--- src/rtl/sram1rw_fifo_ctrl.sv ---
// ---------------------------------------------------------------------------
// sram1rw_fifo_ctrl
//   Valid/ready FIFO controller around one single-port SRAM1RW256x46 macro.
//   The macro holds up to DEPTH words. A 2-entry output buffer hides the
//   macro's one-cycle registered read. One SRAM operation runs per cycle, and
//   reads and writes share the port under one-bit round-robin arbitration.
//
//   Optional feature: define SRAM1RW_FIFO_HWM_EN to add the hwm output. hwm is
//   the highest value level has reached since reset.
//
// Ports
//   clock, reset          single clock; synchronous active-high reset
//   in_valid/in_ready     producer handshake; in_ready is combinational
//   in_data               producer word
//   out_valid/out_ready   consumer handshake; out_data is the buffer head
//   level                 words held in the SRAM (0..DEPTH); buffer excluded
//   sram_A/CSB/WEB/OEB/I  macro controls (active-low strobes), write data
//   sram_O                macro read data, valid the cycle after a read edge
//   hwm                   (SRAM1RW_FIFO_HWM_EN only) level high-water mark
// ---------------------------------------------------------------------------
module sram1rw_fifo_ctrl #(
    parameter int unsigned DATA_W = 46,
    parameter int unsigned ADDR_W = 8
) (
    input  logic              clock,
    input  logic              reset,
    input  logic              in_valid,
    output logic              in_ready,
    input  logic [DATA_W-1:0] in_data,
    output logic              out_valid,
    input  logic              out_ready,
    output logic [DATA_W-1:0] out_data,
    output logic [ADDR_W:0]   level,
    output logic [ADDR_W-1:0] sram_A,
    output logic              sram_CSB,
    output logic              sram_WEB,
    output logic              sram_OEB,
    output logic [DATA_W-1:0] sram_I,
    input  logic [DATA_W-1:0] sram_O
`ifdef SRAM1RW_FIFO_HWM_EN
    ,
    output logic [ADDR_W:0]   hwm
`endif
);

    localparam int unsigned DEPTH   = 1 << ADDR_W;
    localparam int unsigned LVL_W   = ADDR_W + 1;
    localparam logic [LVL_W-1:0] DEPTH_L = LVL_W'(DEPTH);

    typedef enum logic {
        PRIO_RD = 1'b0,
        PRIO_WR = 1'b1
    } prio_e;

    logic [ADDR_W-1:0] wr_ptr;
    logic [ADDR_W-1:0] rd_ptr;
    logic [LVL_W-1:0]  level_q;
    logic [LVL_W-1:0]  level_nxt;
    logic [1:0]        buf_cnt;
    logic [1:0]        buf_cnt_nxt;
    logic              buf_head;
    logic              buf_tail;
    logic [DATA_W-1:0] buf_mem [2];
    logic              rd_inflight;
    prio_e             prio;
    logic [ADDR_W-1:0] last_a;
    logic [DATA_W-1:0] last_i;

    logic not_full;
    logic want_rd;
    logic want_wr;
    logic wr_gnt;
    logic rd_gnt;
    logic pop;

    // Request/grant decode; everything is blocked while reset is high.
    always_comb begin
        not_full = (level_q < DEPTH_L);
        want_rd  = (level_q != '0) &&
                   ((3'(buf_cnt) + 3'(rd_inflight)) < 3'd2);
        want_wr  = in_valid && not_full;
        // in_ready deliberately excludes in_valid so it has no input path.
        in_ready = !reset && not_full && !(want_rd && (prio == PRIO_RD));
        wr_gnt   = in_valid && in_ready;
        rd_gnt   = !reset && want_rd && !wr_gnt;
        pop      = out_valid && out_ready;
    end

    // SRAM strobes; address and write data hold their last value when idle.
    always_comb begin
        sram_CSB = !(wr_gnt || rd_gnt);
        sram_WEB = !wr_gnt;
        sram_OEB = !rd_gnt;
        sram_A   = last_a;
        sram_I   = last_i;
        if (wr_gnt) begin
            sram_A = wr_ptr;
            sram_I = in_data;
        end else if (rd_gnt) begin
            sram_A = rd_ptr;
        end
    end

    // Next level and buffer occupancy.
    always_comb begin
        level_nxt = level_q;
        if (wr_gnt) begin
            level_nxt = level_q + LVL_W'(1);
        end else if (rd_gnt) begin
            level_nxt = level_q - LVL_W'(1);
        end
        // A read issued last cycle lands in the buffer at this edge.
        buf_cnt_nxt = 2'(buf_cnt + 2'(rd_inflight) - 2'(pop));
        buf_tail    = buf_head ^ buf_cnt[0];
    end

    // Control state.
    always_ff @(posedge clock) begin
        if (reset) begin
            wr_ptr      <= '0;
            rd_ptr      <= '0;
            level_q     <= '0;
            buf_cnt     <= '0;
            buf_head    <= 1'b0;
            rd_inflight <= 1'b0;
            prio        <= PRIO_RD;
            last_a      <= '0;
            last_i      <= '0;
        end else begin
            if (wr_gnt) begin
                wr_ptr <= wr_ptr + ADDR_W'(1);
                last_a <= wr_ptr;
                last_i <= in_data;
            end
            if (rd_gnt) begin
                rd_ptr <= rd_ptr + ADDR_W'(1);
                last_a <= rd_ptr;
            end
            // Contention hands priority to the side that just lost.
            if (want_rd && want_wr) begin
                prio <= (prio == PRIO_RD) ? PRIO_WR : PRIO_RD;
            end
            level_q     <= level_nxt;
            rd_inflight <= rd_gnt;
            buf_cnt     <= buf_cnt_nxt;
            if (pop) begin
                buf_head <= ~buf_head;
            end
        end
    end

    // Output buffer storage; a read in flight at reset is dropped.
    always_ff @(posedge clock) begin
        if (!reset && rd_inflight) begin
            buf_mem[buf_tail] <= sram_O;
        end
    end

    assign out_valid = (buf_cnt != 2'd0);
    assign out_data  = buf_mem[buf_head];
    assign level     = level_q;

`ifdef SRAM1RW_FIFO_HWM_EN
    // High-water mark follows level at the edge where level passes it.
    always_ff @(posedge clock) begin
        if (reset) begin
            hwm <= '0;
        end else if (level_nxt > hwm) begin
            hwm <= level_nxt;
        end
    end
`endif

endmodule

--- config.mk ---
export PLATFORM = asap7
export DESIGN_NAME = sram1rw_fifo_ctrl
export DESIGN_NICKNAME = d
export VERILOG_FILES = /design/src/rtl/sram1rw_fifo_ctrl.sv
export SDC_FILE = /design/constraint.sdc
export NUM_CORES = 1
export LEC_CHECK = 0
export BUFFER_PORTS_ARGS = -buffer_cell BUFx2_ASAP7_75t_R
export CAP_MARGIN = 20
export CORE_ASPECT_RATIO = 2
export CORE_MARGIN = 1.2
export CORE_UTILIZATION = 25
export CORNER = TC
export CTS_CLUSTER_DIAMETER = 25
export DETAILED_ROUTE_END_ITERATION = 7
export MAX_ROUTING_LAYER = M5
export PLACE_DENSITY = 0.43
export SLEW_MARGIN = 20
export SYNTH_ARGS = -nofsm -noshare
export SYNTH_HDL_FRONTEND = slang
export SYNTH_SLANG_ARGS = --single-unit
--- constraint.sdc ---
# times in ps, capacitances in fF
create_clock -name clock -period 520 [get_ports clock]
set_input_delay 0 -clock clock [delete_from_list [all_inputs] [get_ports clock]]
set_output_delay 0 -clock clock [all_outputs]
set_load 2 [all_outputs]
==> results of run 1 <==
synth_stat cells, types with 8 or more instances:
| library cell | instances |
|---|---|
| XNOR2x2 | 10 |
| DFFHQNx1 | 177 |
| AND3x1 | 16 |
| AOI21x1 | 8 |
| OR3x1 | 16 |
| OR5x1 | 9 |
| OA21x2 | 106 |
| AO21x1 | 104 |
| NOR2x1 | 95 |
| AOI211x1 | 8 |
| AND2x2 | 67 |
| INVx1 | 66 |
| BUFx2 | 52 |
| NAND2x1 | 103 |
registers in the layout, indices dropped and copies added, names as in the netlist, named ones only:
| name | cells |
|---|---|
| buf_mem | 92 |
| last_i | 46 |
| level | 9 |
| last_a | 8 |
| rd_ptr | 8 |
| wr_ptr | 8 |
| buf_cnt | 2 |
| buf_head | 1 |
| prio | 1 |
| rd_inflight | 1 |
power breakdown:
group          internal, uW  total (uW)  switching (uW)
combinational           728        1290             567
sequential              707         830             123
clock                   297         489             192
total                  1730        2610             882
through the flow:
step | utilization (%) | area, um^2
6_report | 37.1 | 170
5_1_grt | 37.1 | 170
4_1_cts | 35.3 | 161
3_5_place_dp | 29.2 | 133
3_3_place_gp | 29.2 | 133
2_1_floorplan | - | 115
worst max-delay path, cell delays in order (launching register included):
cell	delay (ps)
DFFHQNx1	74
OA211x2	51
OA31x2	40
OR2x2	33
BUFx6f	48
NAND2x1	38
OA21x2	29
BUFx2	24
per-layer routing:
metal  routed length [um]  vias up  part of all wire [%]
M1                      -     3965                     -
M2                   1240     4819                    45
M7                      0        -                     0
M4                    314       51                    11
M5                     57        0                   2.1
M6                      0        0                     0
M3                   1120      361                    41
area by class of cell:
class,instances,area (um^2)
inverter,67,2.96
sequential,177,51.6
clock inverter,11,2.27
clock buffer,21,6.82
tap,224,6.53
timing repair buffer,590,43.4
multi-input combinational,580,56.0
fill,2214,288
cells by family after synthesis:
| family | count (synthesis) |
|---|---|
| AO/OA/AOI/OAI | 241 |
| XOR/XNOR | 16 |
| adder cells (fa/ha/maj) | 1 |
| buffers and inverters | 129 |
| flip-flops | 177 |
| AND/OR/NAND/NOR | 322 |
what timing repair did:
action                    CTS  global route
hold buffers              260           114
setup buffers               0             0
hold endpoints to repair  150            48
final timing paths:
kind	startpoint	end	depth (start not counted)
setup reg to reg	buf_cnt[1]	level[8]	11
hold reg to reg	wr_ptr[0]	wr_ptr[0]	2
hold / removal	out_ready	buf_cnt[1]	5
setup / recovery	buf_cnt[1]	sram_I[41]	7
==> summary.txt, run 1 <==
status -> finished, final reports clean
GRT Total Usage -> 7.39%
Final Cycle Share -> 89.1%
Final HPWL DP -> 1730 um
Overflow after GRT -> 0
Hold Path Class -> in -> reg
post-synthesis adder-cell area fraction -> 0.177%
P_leak -> 0.148 uW
area delta synth->final -> 46.9%
Synth cell types -> 32
Die Y -> 32.8 um
CP max FO -> 105
layout cell share with drive strength beyond 1 -> 57.4%
Yosys reg bits -> 177
GR Util M4 -> 3.79%
f_max -> 2.16 GHz
CP Launch Type -> flip-flop
CTS Buffer Depth -> 2
Cells after Synth -> 886
hold violation total from the final report -> 0
CP arrival -> 463 ps
CP Capture Type -> primary output
peak supply drop -> 4.24 mV
Antenna diodes -> 0
standard-cell rows -> 112
Setup-failing EPs final -> 0
Top Ports -> 210
Min Hold Slack -> 1.12 ps
final worst clock skew -> 5.93 ps
final antenna-violating net count -> 0
grt M2 use -> 13.4%
Post-CTS Resized -> 0
worst slew pin tran -> 221 ps
Final min period -> 463 ps
TritonCTS Buffers -> 17
ys async rst share -> 0%
root buffer cell -> BUFx8
post-synthesis simple-gate area fraction -> 25.0%
global placer's final weighted congestion -> 0.563
Vias -> 9196
Clock Latency Late Sink -> 81 ps
final WL -> 2730 um
Pwr Density -> 15400 mW/mm^2
Critical Path RT -> 520 ps
H-tree depth -> 4
fin cells -> 1670
XOR/XNOR Fraction of Synth Area -> 2.23%
Setup TNS -> 0 ps
commonest non-fill, non-tap cell in the layout -> BUFx2
DRC Markers -> 0
Post-synth top flop -> DFFHQNx1
fin worst setup slack -> 56.6 ps
CTS tree -> done
main area contributors after synthesis -> DFFHQNx1, OA21x2, AO21x1
First DRT Iteration DRCs -> 104
clk sinks -> 177
vias per std cell -> 5.51
Post-Syn Nets -> 983
area share of the largest cell type after synthesis -> 44.7%
Die ar. -> 577 um^2
max-cap violation count -> 0
vias in the first global route -> 8775
Total Power -> 2610 uW
number of detailed-route iterations in the first pass -> 3
RSZ-0062 raised after global routing -> false
Max transition margin -> 30.8%
Yosys top cell by area -> DFFHQNx1
busiest layer in global routing -> M2
dpl ws -> 86.1 ps
critical path class -> reg -> out
R2R setup slack -> 85 ps
DR WL/cell -> 1.64 um
first-pass GRT wire length -> 4240 um
Post-layout nets -> 1530
sequential area share after synthesis -> 44.7%
Core Area -> 457 um^2
placed insts -> 1264
syn avg cell area -> 0.130 um^2
synthesized area -> 115 um^2
IO buf count -> 209
Final Slew Violations -> 0
M3 usage -> 9.44%
most frequent cells in the layout -> BUFx2, DFFHQNx1, OA21x2, AO21x1, NAND2x1
main combinational cell family by area after synthesis -> simple AND/OR/NAND/NOR gates
Warnings, synthesis -> 1
compound-cell area share of the yosys netlist -> 21.1%
largest net degree at the start of global routing -> 106
Worst-path clk slew -> 14 ps
Starting Density -> 25.3%
Die X -> 17.6 um
No activity file was read; power rests on OpenSTA's default activity.
==> run 2, diff against run 1 <==
--- a/config.mk
+++ b/config.mk
@@ -14,7 +14,7 @@
 export CTS_CLUSTER_DIAMETER = 25
 export DETAILED_ROUTE_END_ITERATION = 7
 export MAX_ROUTING_LAYER = M5
-export PLACE_DENSITY = 0.43
+export PLACE_DENSITY_LB_ADDON = 0.08
 export SLEW_MARGIN = 20
 export SYNTH_ARGS = -nofsm -noshare
 export SYNTH_HDL_FRONTEND = slang
==> run 2 against run 1 <==
Net effect: utilization shrank 0.16 points; routed wire length decreased by 1.6%; critical path depth up 2; final area down 0.42%; critical endpoint is now sram_I[3]; final cell count rose by 0.18%; die area stayed put; sequential share of layout area is 0.13 points higher; non-clock buffer count up 3; global-route usage hardly changed; worst setup slack got worse by 39 ps; worst hold slack improved by 5.3 ps; clock power is 6.1% lower.
==> summary.txt, run 2 (synthesis results as in run 1) <==
number of detailed-route iterations in the first pass -> 2 (-1)
f_max -> 1.99 GHz (-7.8%)
M2 WL -> 1220 um (-1.9%)
standard-cell rows -> 112 (unchanged)
Setup TNS -> 0 ps (unchanged)
Die Y -> 32.8 um (unchanged)
Antenna diodes -> 0 (unchanged)
Largest register FFs -> 92 (unchanged)
First DRT Iteration DRCs -> 104 (unchanged)
CTS tree -> done
Hold Path Depth -> 5 (unchanged)
reg2reg end -> last_i[2]
M3 WL -> 1100 um (-1.7%)
root buffer cell -> BUFx8
switching part of the total power -> 33.5% (-0.26 points)
Setup-failing EPs final -> 0 (unchanged)
CP Launch Type -> flip-flop
Vias -> 9107 (-0.97%)
CTS Buffer Depth -> 2 (unchanged)
clock network fraction of total power -> 17.7% (-1.0 points)
Placement Cell Area -> 133 um^2 (about the same)
placed insts -> 1264 (unchanged)
vias in the first global route -> 8468 (-3.5%)
worst slew pin tran -> 179 ps (-42.5 ps)
Starting Density -> 25.3% (unchanged)
Psw -> 868 uW (-1.6%)
max-cap violation count -> 0 (unchanged)
post-layout instance area -> 169 um^2 (-0.42%)
Final HPWL DP -> 1690 um (-2.1%)
P_int -> 1720 uW (-0.40%)
vias per std cell -> 5.44 (-1.1%)
Hold Path Class -> in -> reg
Post-CTS Resized -> 0 (unchanged)
peak supply drop -> 3.94 mV (-7.0%)
area delta synth->final -> 46.3%
CP Capture Type -> primary output
Final min period -> 503 ps (+39.1 ps)
clk sinks -> 177 (unchanged)
hold violation total from the final report -> 0 (unchanged)
uppermost routed layer -> M5
Core Area -> 457 um^2 (unchanged)
Top reg by flops -> buf_mem
fin worst setup slack -> 17.5 ps (-39.1 ps)
R2R depth -> 10 (-1)
commonest non-fill, non-tap cell in the layout -> BUFx2
dpl ws -> 88.1 ps (+1.99 ps)
first-pass GRT wire length -> 4160 um (-1.9%)
CP max FO -> 49 (-53%)
setup bufs post-CTS -> 0 (unchanged)
Die ar. -> 577 um^2 (unchanged)
RSZ-0062 raised after global routing -> false
Worst-path clk slew -> 14 ps (about the same)
R2R setup slack -> 68 ps (-17 ps)
Final Slew Violations -> 0 (unchanged)
Die X -> 17.6 um (unchanged)
CP arrival -> 503 ps (+39 ps)
P_leak -> 0.149 uW (+0.97%)
Clock Latency Late Sink -> 80 ps (about the same)
end point of the worst hold path -> prio
Overflow after GRT -> 0 (unchanged)
hold path startpoint -> in_valid
Post-layout nets -> 1533 (+0.20%)
global placer's final weighted congestion -> 0.561 (-0.34%)
final antenna-violating net count -> 0 (unchanged)
fin cells -> 1673 (+0.18%)
Reg-to-Reg Start -> buf_cnt[1]
register share of total power -> 32.3% (+0.6 points)
DRC Markers -> 0 (unchanged)
layout cell share with drive strength beyond 1 -> 57.5% (+0.088 points)
most frequent cells in the layout -> BUFx2, DFFHQNx1, OA21x2, AO21x1, NAND2x1
Pwr Density -> 15300 mW/mm^2 (-0.38%)
final WL -> 2690 um (-1.6%)
status -> finished, final reports clean
critical path class -> reg -> out
Max transition margin -> 44.1% (+13 points)
WL M4 -> 301 um (-4.1%)
Final Cycle Share -> 96.6% (+7.5 points)
IO buf count -> 209 (unchanged)
Comb pwr share -> 50.0% (+0.5 points)
GRT Total Usage -> 7.34% (-0.047 points)
final worst clock skew -> 6.45 ps (+0.522 ps)
Top Ports -> 210 (unchanged)
H-tree depth -> 4 (unchanged)
largest net degree at the start of global routing -> 106 (unchanged)
TritonCTS Buffers -> 17 (unchanged)
DR WL/cell -> 1.61 um (-1.8%)
Critical Path RT -> 520 ps (about the same)
==> run 2: cell types whose count changed in the layout (fill, tap and decap cells not counted), sizes merged <==
cell / before / now
BUF: 611 / 618
CKINVDC: 5 / 0
INV: 73 / 74
==> run 2: worst max-delay path: stages, from the launching register on <==
cell,delay [ps]
DFFHQNx1,72
OA211x2,50
OA31x2,40
OR2x2,33
BUFx6f,25
BUFx24,30
BUFx24,54
NAND2x1,23
OA21x2,25
BUFx2,21
==> run 2: area by class of cell <==
| type | instances | area (um^2) |
|---|---|---|
| clock buffer | 25 | 6.78 |
| clock inverter | 7 | 0.714 |
| tap | 224 | 6.53 |
| inverter | 67 | 2.96 |
| multi-input combinational | 580 | 56.0 |
| timing repair buffer | 593 | 44.3 |
| sequential | 177 | 51.6 |
| fill | 2302 | 288 |
==> run 2: how the worst max path moves through the flow <==
stage	from	slack [ps]	end
2_1_floorplan	level[8]	38	level[8]
3_3_place_gp	buf_cnt[1]	91	level[8]
3_5_place_dp	buf_cnt[1]	88	level[8]
4_1_cts	buf_cnt[1]	67	sram_I[27]
5_1_grt	buf_cnt[1]	13	sram_I[2]
6_report	buf_cnt[1]	17	sram_I[3]
==> run 2: metal layers <==
layer | up-vias | GRT usage [%]
M1 | 3969 | -
M3 | 360 | 9.52
M7 | - | -
M6 | 0 | -
M5 | 0 | 1.76
M4 | 62 | 3.67
M2 | 4716 | 13.1
==> run 2: power by group through the flow <==
stage / Combinational, uW / Sequential [uW] / Clock [uW]
after CTS: 1240 / 838 / 470
after detailed placement: 1130 / 851 / 0
after global placement: 1130 / 849 / 0
after global routing: 1370 / 848 / 482
after floorplan: 910 / 824 / 0
final: 1300 / 837 / 459
==> run 2: through the flow <==
stage | hold slack (ps) | power (uW) | util (%)
floorplan | 8.20 | 1730 | -
global placement | 26.4 | 1980 | 29.1
detailed placement | 26.7 | 1980 | 29.1
CTS | -44.3 | 2550 | 34.9
global route | 3.21 | 2710 | 37.0
finish | 6.38 | 2590 | 37.0
==> run 2: timing repair <==
item,in CTS,in global routing
hold buffers,260,115
endpoints found under the setup margin,0,0
hold endpoints to repair,149,47
